Note: the PDK is modified. The flow below ran on ASAP7 with modified .lib files, in which the cells' delays, pin capacitances and power were randomly rescaled. The results are therefore not those of the original ASAP7. The other PDK files (.lef, .gds, wire RC) are unchanged.

### config.mk
export PLATFORM = asap7
export DESIGN_NAME = fb_page_ctrl_flat
export DESIGN_NICKNAME = d
export VERILOG_FILES = /design/src/rtl/fb_page_ctrl_if.sv /design/src/rtl/fb_page_ctrl.sv /design/src/flat_wrapper.sv
export SDC_FILE = /design/constraint.sdc
export NUM_CORES = 1
export LEC_CHECK = 0
export ABC_CLOCK_PERIOD_IN_PS = 370
export BUFFER_PORTS_ARGS = -buffer_cell BUFx2_ASAP7_75t_R
export CAP_MARGIN = 20
export CORE_UTILIZATION = 53
export CORNER = TC
export CTS_BUF_LIST = BUFx4_ASAP7_75t_R BUFx8_ASAP7_75t_R
export DETAILED_ROUTE_END_ITERATION = 8
export PLACE_DENSITY = 0.86
export SETUP_SLACK_MARGIN = 2.0
export SYNTH_ARGS = -nofsm -noshare
export SYNTH_HDL_FRONTEND = slang
export SYNTH_SLANG_ARGS = --single-unit
export TC_NLDM_LIB_FILES = /design/modified/asap7sc7p5t_AO_RVT_TT_nldm_211120.lib /design/modified/asap7sc7p5t_INVBUF_RVT_TT_nldm_220122.lib /design/modified/asap7sc7p5t_OA_RVT_TT_nldm_211120.lib /design/modified/asap7sc7p5t_SIMPLE_RVT_TT_nldm_211120.lib /design/modified/asap7sc7p5t_SEQ_RVT_TT_nldm_220123.lib
### constraint.sdc
# times in ps, capacitances in fF
create_clock -name clk -period 370 [get_ports clk]
set_input_delay 74 -clock clk [delete_from_list [all_inputs] [get_ports clk]]
set_output_delay 74 -clock clk [all_outputs]
set_load 5 [all_outputs]
### src/rtl/fb_page_ctrl_if.sv
// Bundle of the page-scheduler signals: writer/scanout event pulses in,
// page selections, base addresses, stall, swap pulse and statistics out.
//
// Handshake semantics: this block has no valid/ready pairs. wr_frame_done and
// rd_vblank are single-cycle event strobes that are sampled on every rising
// clock edge and never back-pressured. The source deasserts each strobe after
// one cycle. All outputs are registered and valid every cycle. Writer-side
// back-pressure is expressed only through wr_stall, which is used in double mode.
interface fb_page_ctrl_if #(
  parameter int ADDR_W = 18
);
  logic              wr_frame_done;
  logic              rd_vblank;
  logic [1:0]        wr_page;
  logic [1:0]        rd_page;
  logic [ADDR_W-1:0] wr_base;
  logic [ADDR_W-1:0] rd_base;
  logic              wr_stall;
  logic              swap_pulse;
  logic [7:0]        drop_count;
  logic [7:0]        repeat_count;
  logic              dbg_pending;   // FSM state: 1 = PENDING (ready frame held)

  // Event source: the writer and scanout side.
  modport master (
    output wr_frame_done, rd_vblank,
    input  wr_page, rd_page, wr_base, rd_base, wr_stall, swap_pulse,
           drop_count, repeat_count, dbg_pending
  );

  // Page controller.
  modport slave (
    input  wr_frame_done, rd_vblank,
    output wr_page, rd_page, wr_base, rd_base, wr_stall, swap_pulse,
           drop_count, repeat_count, dbg_pending
  );
endinterface

### src/rtl/fb_page_ctrl.sv
// Tear-free framebuffer page scheduler. A completed frame is handed to scanout
// only at vblank. Triple buffering lets the writer keep running and overwrites
// an undisplayed frame, which is counted as a drop. Double buffering stalls the
// writer until the swap. Vblanks with no new frame are counted as repeats.
module fb_page_ctrl #(
  parameter int NUM_PAGES  = 3,
  parameter int PAGE_WORDS = 61440,
  parameter int ADDR_W     = 18
) (
  input logic          clk,
  input logic          reset,
  fb_page_ctrl_if.slave bus
);

  typedef enum logic {
    EMPTY   = 1'b0,
    PENDING = 1'b1   // a completed frame waits for vblank (WAIT_SWAP in double mode)
  } state_t;

  state_t            r_state,      w_nxt_state;
  logic [1:0]        r_wr_page,    w_nxt_wr_page;
  logic [1:0]        r_rd_page,    w_nxt_rd_page;
  logic [1:0]        r_ready_page, w_nxt_ready_page;
  logic [ADDR_W-1:0] r_wr_base;
  logic [ADDR_W-1:0] r_rd_base;
  logic              r_wr_stall,   w_nxt_wr_stall;
  logic              r_swap_pulse, w_nxt_swap_pulse;
  logic [7:0]        r_drop_cnt,   w_nxt_drop_cnt;
  logic [7:0]        r_repeat_cnt, w_nxt_repeat_cnt;
  logic [1:0]        w_third_page;
  logic              w_fd;
  logic              w_vb;

  // Base address of a page. Page 3 never occurs, so it maps to zero.
  function automatic logic [ADDR_W-1:0] page_base(input logic [1:0] page);
    case (page)
      2'd1:    page_base = ADDR_W'(PAGE_WORDS);
      2'd2:    page_base = ADDR_W'(2 * PAGE_WORDS);
      default: page_base = '0;
    endcase
  endfunction

  // Saturating statistics counter that holds at 255.
  function automatic logic [7:0] sat_inc(input logic [7:0] v);
    sat_inc = (v == 8'hFF) ? v : v + 8'd1;
  endfunction

  assign w_fd = bus.wr_frame_done;
  assign w_vb = bus.rd_vblank;

  // Pages are 0..2 and wr/rd always differ, so 3 - rd - wr is the remaining page.
  assign w_third_page = 2'd3 - r_rd_page - r_wr_page;

  // State register and all registered outputs. Reset wins over any pulse.
  always_ff @(posedge clk) begin
    if (reset) begin
      r_state      <= EMPTY;
      r_wr_page    <= 2'd1;
      r_rd_page    <= 2'd0;
      r_ready_page <= 2'd2;
      r_wr_base    <= ADDR_W'(PAGE_WORDS);
      r_rd_base    <= '0;
      r_wr_stall   <= 1'b0;
      r_swap_pulse <= 1'b0;
      r_drop_cnt   <= 8'd0;
      r_repeat_cnt <= 8'd0;
    end else begin
      r_state      <= w_nxt_state;
      r_wr_page    <= w_nxt_wr_page;
      r_rd_page    <= w_nxt_rd_page;
      r_ready_page <= w_nxt_ready_page;
      r_wr_base    <= page_base(w_nxt_wr_page);
      r_rd_base    <= page_base(w_nxt_rd_page);
      r_wr_stall   <= w_nxt_wr_stall;
      r_swap_pulse <= w_nxt_swap_pulse;
      r_drop_cnt   <= w_nxt_drop_cnt;
      r_repeat_cnt <= w_nxt_repeat_cnt;
    end
  end

  // Next-state and next-output logic for both buffering depths.
  always_comb begin
    w_nxt_state      = r_state;
    w_nxt_wr_page    = r_wr_page;
    w_nxt_rd_page    = r_rd_page;
    w_nxt_ready_page = r_ready_page;
    w_nxt_wr_stall   = r_wr_stall;
    w_nxt_swap_pulse = 1'b0;
    w_nxt_drop_cnt   = r_drop_cnt;
    w_nxt_repeat_cnt = r_repeat_cnt;

    if (NUM_PAGES == 3) begin
      // Completing a frame while one is still pending overwrites it.
      if (w_fd && r_state == PENDING) begin
        w_nxt_drop_cnt = sat_inc(r_drop_cnt);
      end
      if (w_fd && w_vb) begin
        // The completed frame goes straight to scanout. The writer moves to the
        // third page, and the old scanout page becomes the spare.
        w_nxt_rd_page    = r_wr_page;
        w_nxt_wr_page    = w_third_page;
        w_nxt_ready_page = r_rd_page;
        w_nxt_swap_pulse = 1'b1;
        w_nxt_state      = EMPTY;
      end else if (w_fd) begin
        w_nxt_ready_page = r_wr_page;
        w_nxt_wr_page    = w_third_page;
        w_nxt_state      = PENDING;
      end else if (w_vb) begin
        if (r_state == PENDING) begin
          w_nxt_rd_page    = r_ready_page;
          w_nxt_ready_page = r_rd_page;
          w_nxt_swap_pulse = 1'b1;
          w_nxt_state      = EMPTY;
        end else begin
          w_nxt_repeat_cnt = sat_inc(r_repeat_cnt);
        end
      end
    end else begin
      // Double mode: a frame_done while already waiting is a protocol violation.
      // The pulse is dropped and counted.
      if (w_fd && r_state == PENDING) begin
        w_nxt_drop_cnt = sat_inc(r_drop_cnt);
      end
      if (w_vb) begin
        if (r_state == PENDING || w_fd) begin
          w_nxt_rd_page    = r_wr_page;
          w_nxt_wr_page    = r_rd_page;
          w_nxt_wr_stall   = 1'b0;
          w_nxt_swap_pulse = 1'b1;
          w_nxt_state      = EMPTY;
        end else begin
          w_nxt_repeat_cnt = sat_inc(r_repeat_cnt);
        end
      end else if (w_fd && r_state == EMPTY) begin
        w_nxt_wr_stall = 1'b1;
        w_nxt_state    = PENDING;
      end
    end
  end

  assign bus.wr_page      = r_wr_page;
  assign bus.rd_page      = r_rd_page;
  assign bus.wr_base      = r_wr_base;
  assign bus.rd_base      = r_rd_base;
  assign bus.wr_stall     = r_wr_stall;
  assign bus.swap_pulse   = r_swap_pulse;
  assign bus.drop_count   = r_drop_cnt;
  assign bus.repeat_count = r_repeat_cnt;
  assign bus.dbg_pending  = (r_state == PENDING);

endmodule

### src/flat_wrapper.sv
// flat-port wrapper written by rule: the top's interface ports become plain ports
module fb_page_ctrl_flat 
#(
  parameter int NUM_PAGES  = 3,
  parameter int PAGE_WORDS = 61440,
  parameter int ADDR_W     = 18
)
  (clk, reset, bus_wr_frame_done, bus_rd_vblank, bus_wr_page, bus_rd_page, bus_wr_base, bus_rd_base, bus_wr_stall, bus_swap_pulse, bus_drop_count, bus_repeat_count, bus_dbg_pending);
  fb_page_ctrl_if #(.ADDR_W(ADDR_W)) bus_i ();
  input logic clk;
  input logic reset;
  input wire logic [$bits(bus_i.wr_frame_done)-1:0] bus_wr_frame_done;
  input wire logic [$bits(bus_i.rd_vblank)-1:0] bus_rd_vblank;
  output wire logic [$bits(bus_i.wr_page)-1:0] bus_wr_page;
  output wire logic [$bits(bus_i.rd_page)-1:0] bus_rd_page;
  output wire logic [$bits(bus_i.wr_base)-1:0] bus_wr_base;
  output wire logic [$bits(bus_i.rd_base)-1:0] bus_rd_base;
  output wire logic [$bits(bus_i.wr_stall)-1:0] bus_wr_stall;
  output wire logic [$bits(bus_i.swap_pulse)-1:0] bus_swap_pulse;
  output wire logic [$bits(bus_i.drop_count)-1:0] bus_drop_count;
  output wire logic [$bits(bus_i.repeat_count)-1:0] bus_repeat_count;
  output wire logic [$bits(bus_i.dbg_pending)-1:0] bus_dbg_pending;
  assign bus_i.wr_frame_done = bus_wr_frame_done;
  assign bus_i.rd_vblank = bus_rd_vblank;
  assign bus_wr_page = bus_i.wr_page;
  assign bus_rd_page = bus_i.rd_page;
  assign bus_wr_base = bus_i.wr_base;
  assign bus_rd_base = bus_i.rd_base;
  assign bus_wr_stall = bus_i.wr_stall;
  assign bus_swap_pulse = bus_i.swap_pulse;
  assign bus_drop_count = bus_i.drop_count;
  assign bus_repeat_count = bus_i.repeat_count;
  assign bus_dbg_pending = bus_i.dbg_pending;
  fb_page_ctrl #(.NUM_PAGES(NUM_PAGES), .PAGE_WORDS(PAGE_WORDS), .ADDR_W(ADDR_W)) u_core (.clk(clk), .reset(reset), .bus(bus_i));
endmodule
### asap7_excerpts/config.mk
# Excerpt of asap7/config.mk
# The design's config.mk overrides what is set with ?=.
export DONT_USE_CELLS          = *x1p*_ASAP7* *xp*_ASAP7*
export DONT_USE_CELLS          += SDF* ICG*
export IO_PLACER_H             ?= M4
export IO_PLACER_V             ?= M5
export MIN_ROUTING_LAYER       ?= M2
export MIN_CLK_ROUTING_LAYER   ?= M4
export MAX_ROUTING_LAYER       ?= M7
### asap7_excerpts/tech.lef
# Excerpt of asap7/lef/asap7_tech_1x_201209.lef
LAYER M1
  TYPE ROUTING ;
  DIRECTION VERTICAL ;
  PITCH 0.036 ;
  WIDTH 0.018 ;
END M1
LAYER M2
  TYPE ROUTING ;
  DIRECTION HORIZONTAL ;
  WIDTH 0.018 ;
  PITCH 0.045 0.036 ;
END M2
LAYER M3
  TYPE ROUTING ;
  DIRECTION VERTICAL ;
  PITCH 0.036 ;
  WIDTH 0.018 ;
END M3
LAYER M4
  TYPE ROUTING ;
  DIRECTION HORIZONTAL ;
  PITCH 0.048 ;
  WIDTH 0.024 ;
END M4
LAYER M5
  TYPE ROUTING ;
  DIRECTION VERTICAL ;
  PITCH 0.048 ;
  WIDTH 0.024 ;
END M5
LAYER M6
  TYPE ROUTING ;
  DIRECTION HORIZONTAL ;
  PITCH 0.064 ;
  WIDTH 0.032 ;
END M6
LAYER M7
  TYPE ROUTING ;
  DIRECTION VERTICAL ;
  PITCH 0.064 ;
  WIDTH 0.032 ;
  TYPE ROUTING ;
  DIRECTION VERTICAL ;
END M7
# Excerpt of asap7/lef/asap7sc7p5t_28_R_1x_220121a.lef
SITE asap7sc7p5t
  CLASS CORE ;
  SIZE 0.054 BY 0.270 ;
END asap7sc7p5t
### asap7_excerpts/setRC.tcl
# Excerpt of asap7/setRC.tcl
# kohm/um and fF/um, for estimates until the routed wires are extracted.
set_layer_rc -layer M2 -resistance 4.62311E-02 -capacitance 1.84542E-01
set_layer_rc -layer M3 -resistance 3.63251E-02 -capacitance 1.53955E-01
set_layer_rc -layer M4 -resistance 2.03083E-02 -capacitance 1.89434E-01
set_layer_rc -layer M5 -resistance 1.93005E-02 -capacitance 1.71593E-01
set_layer_rc -layer M6 -resistance 1.18619E-02 -capacitance 1.76146E-01
set_layer_rc -layer M7 -resistance 1.25311E-02 -capacitance 1.47030E-01
set_wire_rc -signal -resistance 3.23151E-02 -capacitance 1.73323E-01
set_wire_rc -clock -resistance 5.13971E-02 -capacitance 1.44549E-01
### asap7_excerpts/modified/cells.lib
/* modified .lib: these are not the original PDK's values */
/* Excerpt of the modified library that the flow read. Cells: for some kinds of gate, the type with
   the most instances after synthesis (run 1). Some cells of the worst setup path after layout (run
   1) are included. Some of that path's arcs have their delay table, with only the index points near
   the path's slews and loads. Where several tables fit an arc's edges, the slowest sets its delay;
   tables that set no delay on this path are left out. The other tables are samples, cut to their
   first index points. Units and nominal conditions, the same in each file, are given once. Other
   cells, attributes and tables are omitted. */
/* /design/modified/asap7sc7p5t_AO_RVT_TT_nldm_211120.lib (modified) */
library (asap7sc7p5t_AO_RVT_TT_nldm_211120) {
  delay_model : table_lookup;
  capacitive_load_unit (1,ff);
  leakage_power_unit : "1pW";
  time_unit : "1ps";
  voltage_unit : "1V";
  input_threshold_pct_fall : 50;
  input_threshold_pct_rise : 50;
  nom_voltage : 0.7;
  output_threshold_pct_fall : 50;
  output_threshold_pct_rise : 50;
  slew_lower_threshold_pct_fall : 10;
  slew_lower_threshold_pct_rise : 10;
  slew_upper_threshold_pct_fall : 90;
  slew_upper_threshold_pct_rise : 90;
  lu_table_template (delay_template_7x7_x1) {
    variable_1 : input_net_transition;
    variable_2 : total_output_net_capacitance;
  }
  cell (AO21x1_ASAP7_75t_R) {
    area : 0.08748;
    leakage_power () {
      value : 101.92;
    }
    pin (Y) {
      direction : output;
      function : "(A1 * A2) + (B)";
      timing () {
        related_pin : "A1";
        timing_sense : positive_unate;
        timing_type : combinational;
        cell_rise (delay_template_7x7_x1) {
          index_1 ("5, 10, 20");
          index_2 ("0.72, 1.44, 2.88");
          values ( \
            "20.0259, 23.9565, 31.0987", \
            "21.3566, 25.2852, 32.421", \
            "23.8008, 27.7337, 34.8839" \
          );
        }
      }
    }
    pin (A1) {
      direction : input;
      capacitance : 0.43926;
      rise_capacitance : 0.43926;
      fall_capacitance : 0.432508;
    }
    pin (A2) {
      direction : input;
      capacitance : 0.450316;
      rise_capacitance : 0.450316;
      fall_capacitance : 0.449992;
    }
    pin (B) {
      direction : input;
      capacitance : 0.450882;
      rise_capacitance : 0.445963;
      fall_capacitance : 0.450882;
    }
  }
}
/* /design/modified/asap7sc7p5t_INVBUF_RVT_TT_nldm_220122.lib (modified) */
library (asap7sc7p5t_INVBUF_RVT_TT_nldm_211120) {
  lu_table_template (delay_template_7x7_x1) {
    variable_1 : input_net_transition;
    variable_2 : total_output_net_capacitance;
  }
  power_lut_template (power_template_7x7_x1) {
    variable_1 : input_transition_time;
    variable_2 : total_output_net_capacitance;
  }
  cell (BUFx2_ASAP7_75t_R) {
    area : 0.0729;
    leakage_power () {
      value : 99.591;
    }
    pin (Y) {
      direction : output;
      function : "A";
      timing () {
        related_pin : "A";
        timing_sense : positive_unate;
        timing_type : combinational;
        cell_rise (delay_template_7x7_x1) {
          index_1 ("5, 10");
          index_2 ("1.44, 2.88");
          values ( \
            "14.2255, 17.0106", \
            "15.7187, 18.4453" \
          );
        }
      }
      internal_power () {
        related_pin : "A";
        rise_power (power_template_7x7_x1) {
          index_1 ("5, 10, 20");
          index_2 ("1.44, 2.88, 5.76");
          values ( \
            "0.229407, 0.240377, 0.250284", \
            "0.224595, 0.234655, 0.245874", \
            "0.214581, 0.221002, 0.228206" \
          );
        }
      }
    }
    pin (A) {
      direction : input;
      capacitance : 0.432766;
      rise_capacitance : 0.432766;
      fall_capacitance : 0.432726;
    }
  }
  cell (INVx1_ASAP7_75t_R) {
    area : 0.04374;
    leakage_power () {
      value : 49.624;
    }
    pin (Y) {
      direction : output;
      function : "!A";
      timing () {
        related_pin : "A";
        timing_sense : negative_unate;
        timing_type : combinational;
        cell_rise (delay_template_7x7_x1) {
          index_1 ("5, 10");
          index_2 ("0.72, 1.44, 2.88");
          values ( \
            "6.90715, 9.84125, 15.5755", \
            "8.69936, 11.6159, 17.3129" \
          );
        }
      }
      internal_power () {
        related_pin : "A";
        rise_power (power_template_7x7_x1) {
          index_1 ("5, 10");
          index_2 ("0.72, 1.44, 2.88");
          values ( \
            "0.145891, 0.149708, 0.152287", \
            "0.139484, 0.143086, 0.144188" \
          );
        }
      }
    }
    pin (A) {
      direction : input;
      capacitance : 0.42775;
      rise_capacitance : 0.42775;
      fall_capacitance : 0.427556;
    }
  }
}
/* /design/modified/asap7sc7p5t_OA_RVT_TT_nldm_211120.lib (modified) */
library (asap7sc7p5t_OA_RVT_TT_nldm_211120) {
  lu_table_template (delay_template_7x7_x1) {
    variable_1 : input_net_transition;
    variable_2 : total_output_net_capacitance;
  }
  cell (OA211x2_ASAP7_75t_R) {
    area : 0.11664;
    leakage_power () {
      value : 95.0676;
    }
    pin (Y) {
      direction : output;
      function : "(A1 * B * C) + (A2 * B * C)";
      timing () {
        related_pin : "B";
        timing_sense : positive_unate;
        timing_type : combinational;
        when : "(A1 * !A2 * C)";
        cell_rise (delay_template_7x7_x1) {
          index_1 ("20, 40");
          index_2 ("1.44, 2.88, 5.76");
          values ( \
            "40.0223, 45.4457, 54.5052", \
            "46.2105, 51.534, 60.645" \
          );
        }
      }
    }
    pin (A1) {
      direction : input;
      capacitance : 0.47833;
      rise_capacitance : 0.473461;
      fall_capacitance : 0.47833;
    }
    pin (A2) {
      direction : input;
      capacitance : 0.50657;
      rise_capacitance : 0.506318;
      fall_capacitance : 0.50657;
    }
    pin (B) {
      direction : input;
      capacitance : 0.385936;
      rise_capacitance : 0.385936;
      fall_capacitance : 0.379798;
    }
    pin (C) {
      direction : input;
      capacitance : 0.396365;
      rise_capacitance : 0.396365;
      fall_capacitance : 0.387939;
    }
  }
  cell (OAI21x1_ASAP7_75t_R) {
    area : 0.11664;
    pin (Y) {
      direction : output;
      function : "(!A1 * !A2) + (!B)";
      timing () {
        related_pin : "A2";
        timing_sense : negative_unate;
        timing_type : combinational;
        cell_rise (delay_template_7x7_x1) {
          index_1 ("20, 40");
          index_2 ("0.72, 1.44, 2.88");
          values ( \
            "18.5474, 22.5434, 29.9415", \
            "23.2799, 28.0496, 36.5599" \
          );
        }
      }
    }
    pin (A1) {
      direction : input;
      capacitance : 1.09015;
      rise_capacitance : 1.09015;
      fall_capacitance : 1.07511;
    }
    pin (A2) {
      direction : input;
      capacitance : 0.933447;
      rise_capacitance : 0.933447;
      fall_capacitance : 0.933374;
    }
    pin (B) {
      direction : input;
      capacitance : 1.22568;
      rise_capacitance : 1.22358;
      fall_capacitance : 1.22568;
    }
  }
}
/* /design/modified/asap7sc7p5t_SIMPLE_RVT_TT_nldm_211120.lib (modified) */
library (asap7sc7p5t_SIMPLE_RVT_TT_nldm_211120) {
  lu_table_template (delay_template_7x7_x1) {
    variable_1 : input_net_transition;
    variable_2 : total_output_net_capacitance;
  }
  cell (AND2x2_ASAP7_75t_R) {
    area : 0.08748;
    leakage_power () {
      value : 133.31;
    }
    pin (Y) {
      direction : output;
      function : "(A * B)";
      timing () {
        related_pin : "A";
        timing_sense : positive_unate;
        timing_type : combinational;
        cell_rise (delay_template_7x7_x1) {
          index_1 ("5, 10");
          index_2 ("1.44, 2.88");
          values ( \
            "19.4254, 23.0074", \
            "20.6363, 24.2075" \
          );
        }
      }
    }
    pin (A) {
      direction : input;
      capacitance : 0.362494;
      rise_capacitance : 0.362494;
      fall_capacitance : 0.352577;
    }
    pin (B) {
      direction : input;
      capacitance : 0.394741;
      rise_capacitance : 0.394519;
      fall_capacitance : 0.394741;
    }
  }
  cell (NAND2x1_ASAP7_75t_R) {
    area : 0.08748;
    leakage_power () {
      value : 65.6896;
    }
    pin (Y) {
      direction : output;
      function : "(!A) + (!B)";
      timing () {
        related_pin : "A";
        timing_sense : negative_unate;
        timing_type : combinational;
        cell_rise (delay_template_7x7_x1) {
          index_1 ("5, 10");
          index_2 ("0.72, 1.44");
          values ( \
            "7.99037, 10.2728", \
            "9.31123, 11.6686" \
          );
        }
      }
    }
    pin (A) {
      direction : input;
      capacitance : 0.673324;
      rise_capacitance : 0.673324;
      fall_capacitance : 0.6487;
    }
    pin (B) {
      direction : input;
      capacitance : 0.673425;
      rise_capacitance : 0.672413;
      fall_capacitance : 0.673425;
    }
  }
  cell (NOR2x1_ASAP7_75t_R) {
    area : 0.08748;
    leakage_power () {
      value : 59.9058;
    }
    pin (Y) {
      direction : output;
      function : "(!A * !B)";
      timing () {
        related_pin : "A";
        timing_sense : negative_unate;
        timing_type : combinational;
        cell_rise (delay_template_7x7_x1) {
          index_1 ("5, 10");
          index_2 ("0.72, 1.44");
          values ( \
            "9.11622, 11.872", \
            "10.5931, 13.3707" \
          );
        }
      }
    }
    pin (A) {
      direction : input;
      capacitance : 0.670911;
      rise_capacitance : 0.645708;
      fall_capacitance : 0.670911;
    }
    pin (B) {
      direction : input;
      capacitance : 0.681511;
      rise_capacitance : 0.681511;
      fall_capacitance : 0.679856;
    }
  }
  cell (OR3x1_ASAP7_75t_R) {
    area : 0.08748;
    leakage_power () {
      value : 79.0292;
    }
    pin (Y) {
      direction : output;
      function : "(A) + (B) + (C)";
      timing () {
        related_pin : "A";
        timing_sense : positive_unate;
        timing_type : combinational;
        cell_fall (delay_template_7x7_x1) {
          index_1 ("20, 40, 80, 160");
          index_2 ("0.72, 1.44");
          values ( \
            "32.6215, 36.5672", \
            "38.6409, 42.6758", \
            "47.6259, 51.7568", \
            "60.5535, 64.9565" \
          );
        }
      }
    }
    pin (A) {
      direction : input;
      capacitance : 0.455462;
      rise_capacitance : 0.455462;
      fall_capacitance : 0.453847;
    }
    pin (B) {
      direction : input;
      capacitance : 0.425858;
      rise_capacitance : 0.417142;
      fall_capacitance : 0.425858;
    }
    pin (C) {
      direction : input;
      capacitance : 0.426078;
      rise_capacitance : 0.416549;
      fall_capacitance : 0.426078;
    }
  }
  cell (OR4x1_ASAP7_75t_R) {
    area : 0.10206;
    pin (Y) {
      direction : output;
      function : "(A) + (B) + (C) + (D)";
      timing () {
        related_pin : "D";
        timing_sense : positive_unate;
        timing_type : combinational;
        cell_fall (delay_template_7x7_x1) {
          index_1 ("10, 20, 40, 80");
          index_2 ("1.44, 2.88");
          values ( \
            "45.9171, 53.1748", \
            "47.9909, 55.2478", \
            "51.7312, 58.9514", \
            "57.2578, 64.7643" \
          );
        }
      }
    }
    pin (A) {
      direction : input;
      capacitance : 0.459055;
      rise_capacitance : 0.459055;
      fall_capacitance : 0.456223;
    }
    pin (B) {
      direction : input;
      capacitance : 0.424928;
      rise_capacitance : 0.416627;
      fall_capacitance : 0.424928;
    }
    pin (C) {
      direction : input;
      capacitance : 0.421788;
      rise_capacitance : 0.413512;
      fall_capacitance : 0.421788;
    }
    pin (D) {
      direction : input;
      capacitance : 0.436769;
      rise_capacitance : 0.42719;
      fall_capacitance : 0.436769;
    }
  }
  cell (TIELOx1_ASAP7_75t_R) {
    area : 0.04374;
    leakage_power () {
      value : 0.943686;
    }
    pin (L) {
      direction : output;
      function : "0";
    }
  }
  cell (XNOR2x2_ASAP7_75t_R) {
    area : 0.16038;
    leakage_power () {
      value : 125.365;
    }
    pin (Y) {
      direction : output;
      function : "(A * B) + (!A * !B)";
      timing () {
        related_pin : "A";
        timing_sense : positive_unate;
        timing_type : combinational;
        when : "B";
        cell_rise (delay_template_7x7_x1) {
          index_1 ("5, 10, 20");
          index_2 ("1.44, 2.88, 5.76");
          values ( \
            "29.9411, 34.9941, 43.6717", \
            "31.5197, 36.5721, 45.2514", \
            "34.5936, 39.6292, 48.2762" \
          );
        }
      }
    }
    pin (A) {
      direction : input;
      capacitance : 0.787851;
      rise_capacitance : 0.784398;
      fall_capacitance : 0.787851;
    }
    pin (B) {
      direction : input;
      capacitance : 0.761682;
      rise_capacitance : 0.761682;
      fall_capacitance : 0.676974;
    }
  }
}
/* /design/modified/asap7sc7p5t_SEQ_RVT_TT_nldm_220123.lib (modified) */
library (asap7sc7p5t_SEQ_RVT_TT_nldm_220123) {
  lu_table_template (delay_template_7x7) {
    variable_1 : input_net_transition;
    variable_2 : total_output_net_capacitance;
  }
  power_lut_template (passive_power_template_7x1) {
    variable_1 : input_transition_time;
  }
  cell (DFFHQNx1_ASAP7_75t_R) {
    area : 0.2916;
    leakage_power () {
      value : 183.79;
    }
    pin (QN) {
      direction : output;
      function : "IQN";
      timing () {
        related_pin : "CLK";
        timing_sense : non_unate;
        timing_type : rising_edge;
        cell_fall (delay_template_7x7) {
          index_1 ("10, 20, 40");
          index_2 ("1.44, 2.88");
          values ( \
            "62.8398, 72.8197", \
            "66.7673, 76.7452", \
            "73.5227, 83.4985" \
          );
        }
      }
    }
    pin (CLK) {
      direction : input;
      capacitance : 0.327568;
      rise_capacitance : 0.327382;
      fall_capacitance : 0.327568;
      internal_power () {
        when : "(!D * !QN)";
        fall_power (passive_power_template_7x1) {
          index_1 ("5, 10");
          values ( \
            "0.826325, 0.821383" \
          );
        }
      }
    }
    pin (D) {
      direction : input;
      capacitance : 0.385587;
      rise_capacitance : 0.385587;
      fall_capacitance : 0.383437;
    }
    ff (IQN,IQNN) {
      clocked_on : "CLK";
      next_state : "!D";
    }
  }
}
(results with the modified .lib)
# The excerpt's cells in the synthesized netlist (run 1)
[synth_cell_usage]
columns = ["cell_type", "n", "total_area_um2"]
rows = [
  ["BUFx2", 42, 3.062],
  ["INVx1", 33, 1.443],
  ["DFFHQNx1", 30, 8.748],
  ["AND2x2", 13, 1.137],
  ["OR3x1", 10, 0.875],
  ["AO21x1", 9, 0.787],
  ["NOR2x1", 8, 0.700],
  ["XNOR2x2", 7, 1.123],
  ["OA211x2", 6, 0.700],
  ["OR4x1", 6, 0.612],
  ["NAND2x1", 5, 0.437],
  ["OAI21x1", 4, 0.467],
  ["TIELOx1", 1, 0.044],
  ["other types (11)", 32, 3.601],
  ["all cells", 206, 23.736],
]

# Cell delays on the worst setup path of the routed design (run 1)
# Extracted parasitics: loads include the wires, and delays are computed at the effective capacitance, not at the whole load.
[layout_launch]
kind = "register -> register"
launch_clk_at_ps = 41.1
[layout_path_arcs]
columns = ["cell_type", "arc", "edge_in_out", "input_wire_delay_ps", "input_slew_ps", "load_cap_fF", "cell_delay_ps", "out_arrival_ps"]
rows = [
  ["DFFHQNx1", "CLK->QN", "rise->fall", 0.0, 12.8, 2.79, 73.2, 114.3],
  ["OR3x1", "A->Y", "fall->fall", 0.2, 41.6, 0.51, 37.8, 152.3],
  ["OR4x1", "D->Y", "fall->fall", 0.0, 12.1, 1.79, 48.1, 200.4],
  ["OR4x1", "D->Y", "fall->fall", 0.1, 24.2, 2.81, 55.6, 256.2],
  ["OAI21x1", "A2->Y", "fall->rise", 0.1, 31.9, 0.43, 19.6, 275.9],
  ["OA211x2", "B->Y", "rise->rise", 0.0, 25.6, 0.47, 38.1, 314.0],
]
[layout_capture]
t_arrival_ps = 314.1
t_required_ps = 397.9
setup_slack_ps = 83.8

(results with the modified .lib)
==> flow_summary.ini, run 1 <==
[status]
status = finished clean

[clock_network]
cts_inserted_buffers = 5
clock_sinks = 30
cts_tree = built
clock-root-buffer = BUFx4
cts_setup_buffers = 0
cts_resized = 0
clk_latency_ps = 42
clock_path_buffers = 2
cts_hold_buf = 0
clk_pin_slew_worst_paths_ps = 14
cts_max_level = 2

[worst_setup_path]
start_kind = flop
cp-end-kind = flop
crit_chain = OR3x1 -> OR4x1 -> OR4x1 -> OAI21x1 -> OA211x2
critPathRequiredTime_ps = 398
cp_slowest_cell = DFFHQNx1
crit_top_cell = OR4x1
crit_buf_inv = 0
crit_type = reg2reg
path_max_fanout = 5
worstPathArrival_ps = 314
critical_path.top_delay_family = simple AND/OR/NAND/NOR gates
slowest_delay_ps = 73

[logic_synthesis]
synth_compound_area_share_pct = 14.93
synth-simple-area-share_pct = 21.93
ys_seq_area_share_pct = 36.86
ys_ff_latch = 30
synth_area_per_cell_um2 = 0.1152
synth_cells = 206
async_flop_share_pct = 0
synth_comb_area_leader = simple AND/OR/NAND/NOR gates
synth_xor_area_share_pct = 6.880
ys.flop_type = DFFHQNx1
yosysWarnings = 1
synth_top_area_share_pct = 36.86
syn-cell-area_um2 = 23.74
yosys-top-cells-area = DFFHQNx1 37%, BUFx2 13%, INVx1 6.1%
synthAdderAreaFrac_pct = 0
synth_cell_types = 24
synth_area_leader_cell = DFFHQNx1

[cells_and_area]
multi_input_area_um2 = 10.38
antenna_cells = 0
final_common_cell = BUFx2
layout_common_cells = 35 x BUFx2, 33 x INVx1, 30 x DFFHQNx1, 27 x TIELOx1, 13 x AND2x2
final_area_um2 = 26.45
fin_cells = 279
fillers = 252
nNetsFinal = 236
final_util_pct = 61.45
syn2layout_area_growth_pct = 11.43
drive_gt1_share_pct = 32.90
seq_area_um2 = 8.748

[detailed_routing]
route.detailed.drc = 0
wl_m2_um = 135
m4_length_um = 40
vias = 1568
dr.pass1.iters = 2
route.m3.wl_um = 178
ant_nets = 0
drt-total-wl_um = 376
drtIter0Drc = 36
wl_per_cell_um = 1.348
vias_per_cell = 5.620

[placement]
io_buffers = 35
gp_congestion = 0.5024
dp.final_hpwl_um = 304.9
placed_area_um2 = 25.76
dp.cells = 273

[sta]
finalMaxSlewViolations = 0
fin_skew_ps = 2.310
setup_viol = 0
min_period_ps = 286.2
hold_viol = 0
relSlewSlack_pct = 68.25
worst_pin_slew_ps = 101.6
fin_hold_ws_ps = 49.81
rsz0062_at_grt = false
fin_setup_tns_ps = 0
max_freq_ghz = 3.495
min_period_over_period_pct = 77.34

[power]
power_density_nw_per_um2 = 10760
p_leak_nw = 17.26
peakVddDrop_mv = 2.317

[die]
dieArea_um2 = 75.55
rows = 24
initial_core_util_pct = 55.15
boundaryPins = 63
coreArea_um2 = 43.04
die_x_um = 8.692
die_h_um = 8.692

[grt]
grt_pass1_vias = 1498
grt_pass1_wl_um = 617
grt_max_degree = 20
track_usage_pct = 6.399
overflow = 0

[min_path]
hold_path_class = in2reg

[run]
maxCapViolations = 0
power by group:
| part | total (mW) | switching [mW] | internal [mW] |
|---|---|---|---|
| registers | 0.153 | 0.00388 | 0.150 |
| clock network | 0.0666 | 0.0227 | 0.0439 |
| logic | 0.0645 | 0.0333 | 0.0312 |
final cells by class:
class | instances | area share, %
Sequential cell | 30 | 33.08
Timing Repair Buffer | 35 | 9.647
Tap cell | 48 | 5.292
Tie cell | 27 | 4.465
Clock buffer | 6 | 2.591
Multi-Input combinational cell | 99 | 39.25
Inverter | 34 | 5.678
through the flow:
stage / worst slack [ps] / power, mW
3_3_place_gp: 70.05 / 0.2214
2_1_floorplan: 85.14 / 0.2203
3_5_place_dp: 66.59 / 0.2217
5_1_grt: 77.15 / 0.2917
4_1_cts: 82.79 / 0.2857
6_report: 83.85 / 0.2846
synth_stat cells, drive strengths merged (3+ instances only):
library cell / instances
OR3: 10
OA211: 6
AO32: 3
BUF: 42
NAND2: 5
AO21: 9
XNOR2: 9
INV: 34
OR2: 4
OA21: 3
AOI211: 4
NOR2: 8
AND2: 13
OR4: 6
DFFHQN: 30
OAI21: 4
AND3: 10
path summary, 6_finish.rpt:
check	from	to	slack, ps	depth (start not counted)
setup / recovery	u_core.bus.repeat_count[0]$_SDFFE_PP0P_	u_core.bus.repeat_count[6]$_SDFFE_PP0P_	84	5
hold / removal	reset	u_core.bus.repeat_count[7]$_SDFFE_PP0P_	50	2
setup reg to reg	u_core.bus.repeat_count[0]$_SDFFE_PP0P_	u_core.bus.repeat_count[6]$_SDFFE_PP0P_	84	5
hold reg to reg	u_core.bus.repeat_count[7]$_SDFFE_PP0P_	u_core.bus.repeat_count[7]$_SDFFE_PP0P_	71	1
state kept, by name, indices dropped and copies added (netlist names):
| register | cells |
|---|---|
| u_core.bus.rd_base | 3 |
| u_core.bus.wr_base | 3 |
| u_core.bus.rd_page | 2 |
| u_core.bus.repeat_count | 8 |
| u_core.r_ready_page | 2 |
| u_core.bus.drop_count | 8 |
| u_core.bus.wr_page | 2 |
| u_core.bus.dbg_pending | 1 |
| u_core.bus.swap_pulse | 1 |
worst reg2reg max path, stage delays in order, from the launching register on:
cell and delay [ps]:
DFFHQNx1 73, OR3x1 38, OR4x1 48, OR4x1 56, OAI21x1 20, OA211x2 38
per-layer routing:
metal / track usage, % / up-vias / share of wire [%]
M7: 0 / - / 0
M1: - / 645 / -
M4: 3.998 / 39 / 11
M2: 12.08 / 791 / 36
M5: 3.281 / 0 / 5.6
M6: 0 / 0 / 0
M3: 12.18 / 93 / 47
cells by family after synthesis:
family                    Yosys count
and+or+nand+nor                    58
other                               1
xor gates and xnor gates           10
DFF                                30
buffers and inverters              76
AOI/OAI and AO/OA                  31
(Power assumes the default switching activity.)
==> run 2: changes to the inputs <==
--- a/config.mk
+++ b/config.mk
@@ -5,7 +5,7 @@
 export SDC_FILE = /design/constraint.sdc
 export NUM_CORES = 1
 export LEC_CHECK = 0
-export ABC_CLOCK_PERIOD_IN_PS = 370
+export ABC_CLOCK_PERIOD_IN_PS = 290
 export BUFFER_PORTS_ARGS = -buffer_cell BUFx2_ASAP7_75t_R
 export CAP_MARGIN = 20
 export CORE_UTILIZATION = 53
==> constraint.sdc (replaced) <==
# times in ps, capacitances in fF
create_clock -name clk -period 290 [get_ports clk]
set_input_delay 58 -clock clk [delete_from_list [all_inputs] [get_ports clk]]
set_output_delay 58 -clock clk [all_outputs]
set_load 5 [all_outputs]
(results with the modified .lib)
==> run 2 against run 1 <==
Clock-buffer cell count did not move; clock power grew 35%; critical path depth unchanged; die area stayed put; register-to-register slack worse by 67 ps; flip-flop and latch count is the same; non-clock buffer count rose by 8; cell count rose by 3.6%; worst hold slack worse by 15 ps; clock skew increased by 0.10 ps; routed wire length rose by 6.1%; critical path type unchanged; critical endpoint unchanged; largest cell class unchanged.
==> flow_summary.ini, run 2 (same netlist as run 1, synthesis figures left out) <==
[status]
status = finished clean

[worst_setup_path]
r2r-start = u_core.bus.repeat_count[0]$_SDFFE_PP0P_
worstPathArrival_ps = 302
crit_buf_inv = 0
crit_top_cell = OR4x1
critical_path.top_delay_family = simple AND/OR/NAND/NOR gates
r2r_setup_slack_ps = 16
crit_type = reg2reg
cp_slowest_cell = DFFHQNx1
cp-end-kind = flop
path_max_fanout = 3
slowest_delay_ps = 62
crit_chain = OR3x1 -> OR4x1 -> OR4x1 -> OAI21x1 -> OA211x2
critPathRequiredTime_ps = 318
worstRegToRegCells = 5
start_kind = flop
r2r_end = u_core.bus.repeat_count[6]$_SDFFE_PP0P_

[sta]
rsz0062_at_grt = false
relSlewSlack_pct = 67.69
fin_setup_tns_ps = 0
setup_viol = 0
min_period_ps = 273.5
worst_pin_slew_ps = 103.4
hold_viol = 0
fin_skew_ps = 2.413
finalMaxSlewViolations = 0
min_period_over_period_pct = 94.32
max_freq_ghz = 3.656

[detailed_routing]
drtIter0Drc = 17
vias_per_cell = 5.571
drt-total-wl_um = 399
vias = 1610
route.detailed.drc = 0
wl_per_cell_um = 1.381
ant_nets = 0
dr.pass1.iters = 2

[grt]
use_m3_pct = 12.89
grt_pass1_vias = 1538
use_m4_pct = 4.052
busiest_layer = M3
grt_pass1_wl_um = 654
overflow = 0
m2_usage_pct = 12.88
track_usage_pct = 6.786
grt_max_degree = 20

[die]
rows = 24
boundaryPins = 63
dieArea_um2 = 75.55
coreArea_um2 = 43.04
die_x_um = 8.692
die_h_um = 8.692
initial_core_util_pct = 55.15

[min_path]
hold_path_class = in2reg
whs_path_depth = 2
min_from = reset
whs_endpoint = u_core.bus.repeat_count[7]$_SDFFE_PP0P_

[clock_network]
cts_setup_buffers = 0
cts_tree = built
clock_sinks = 30
clk_latency_ps = 42
clock-root-buffer = BUFx4
cts_resized = 0
cts_max_level = 2
clock_path_buffers = 2
cts_inserted_buffers = 5
clk_pin_slew_worst_paths_ps = 14
cts_hold_buf = 0

[power]
p_leak_nw = 18.34
seq_power_share_pct = 52.8
intPower_mw = 0.2898
peakVddDrop_mv = 2.765
swShare_pct = 21.67
switchingPower_mw = 0.08017
power_density_nw_per_um2 = 13580
clkPwrFrac_pct = 24.3
combPwrFrac_pct = 22.9

[cells_and_area]
seq_area_um2 = 8.748
syn2layout_area_growth_pct = 14.80
layout_common_cells = 35 x BUFx2, 34 x INVx1, 30 x DFFHQNx1, 27 x TIELOx1, 13 x AND2x2
antenna_cells = 0
nNetsFinal = 244
multi_input_area_um2 = 10.38
drive_gt1_share_pct = 35.27
final_common_cell = BUFx2
fillers = 253
final_util_pct = 63.31

[placement]
dp.final_hpwl_um = 323.2
gp_congestion = 0.4935
io_buffers = 35

[run]
maxCapViolations = 0
==> run 2: cell count changes in the layout (fill, tap and decap cells not counted), sizes merged <==
| cell | before | now |
|---|---|---|
| BUF | 41 | 49 |
| INV | 34 | 36 |
==> run 2: worst max path at each step <==
stage | end | depth (start not counted) | startpoint
after floorplan | u_core.bus.repeat_count[6]$_SDFFE_PP0P_ | 5 | u_core.bus.dbg_pending$_SDFFE_PP0P_
after global placement | u_core.bus.repeat_count[6]$_SDFFE_PP0P_ | 5 | u_core.bus.repeat_count[2]$_SDFFE_PP0P_
after detailed placement | u_core.bus.repeat_count[6]$_SDFFE_PP0P_ | 5 | u_core.bus.repeat_count[2]$_SDFFE_PP0P_
after CTS | u_core.bus.repeat_count[6]$_SDFFE_PP0P_ | 5 | u_core.bus.repeat_count[0]$_SDFFE_PP0P_
after global routing | u_core.bus.repeat_count[6]$_SDFFE_PP0P_ | 5 | u_core.bus.repeat_count[0]$_SDFFE_PP0P_
final | u_core.bus.repeat_count[6]$_SDFFE_PP0P_ | 5 | u_core.bus.repeat_count[0]$_SDFFE_PP0P_
==> run 2: routing by layer <==
layer | routed length, µm | up-vias
M7 | 0 | -
M6 | 0 | 0
M5 | 26 | 0
M4 | 47 | 41
M3 | 186 | 102
M2 | 138 | 806
M1 | - | 661
==> run 2: area by class of cell <==
type                            count  area share [%]
Sequential cell                    30           32.10
Clock inverter                      2          0.3745
Inverter                           34           5.511
Tie cell                           27           4.334
Multi-Input combinational cell     99           38.10
Clock buffer                        6           2.515
Tap cell                           48           5.136
Timing Repair Buffer               43           11.93
==> run 2: power by group through the flow <==
stage	Sequential, mW	Combinational, mW	Clock (mW)
floorplan	0.198	0.0832	0
global placement	0.200	0.0842	0
detailed placement	0.200	0.0849	0
CTS	0.195	0.0849	0.0911
global route	0.195	0.0879	0.0956
finish	0.195	0.0847	0.0901
==> run 2: per-stage QoR <==
step | hold WS [ps] | cells | power (mW) | worst slack (ps) | area, µm²
5_1_grt | 33.52 | 289 | 0.3787 | 8.349 | 27.25
3_3_place_gp | 68.48 | 281 | 0.2844 | 16.97 | 26.46
6_report | 34.46 | 289 | 0.3700 | 16.47 | 27.25
2_1_floorplan | 66.53 | 232 | 0.2811 | 5.144 | 24.87
4_1_cts | 33.71 | 289 | 0.3711 | 15.38 | 27.25
3_5_place_dp | 69.95 | 281 | 0.2850 | 11.02 | 26.46
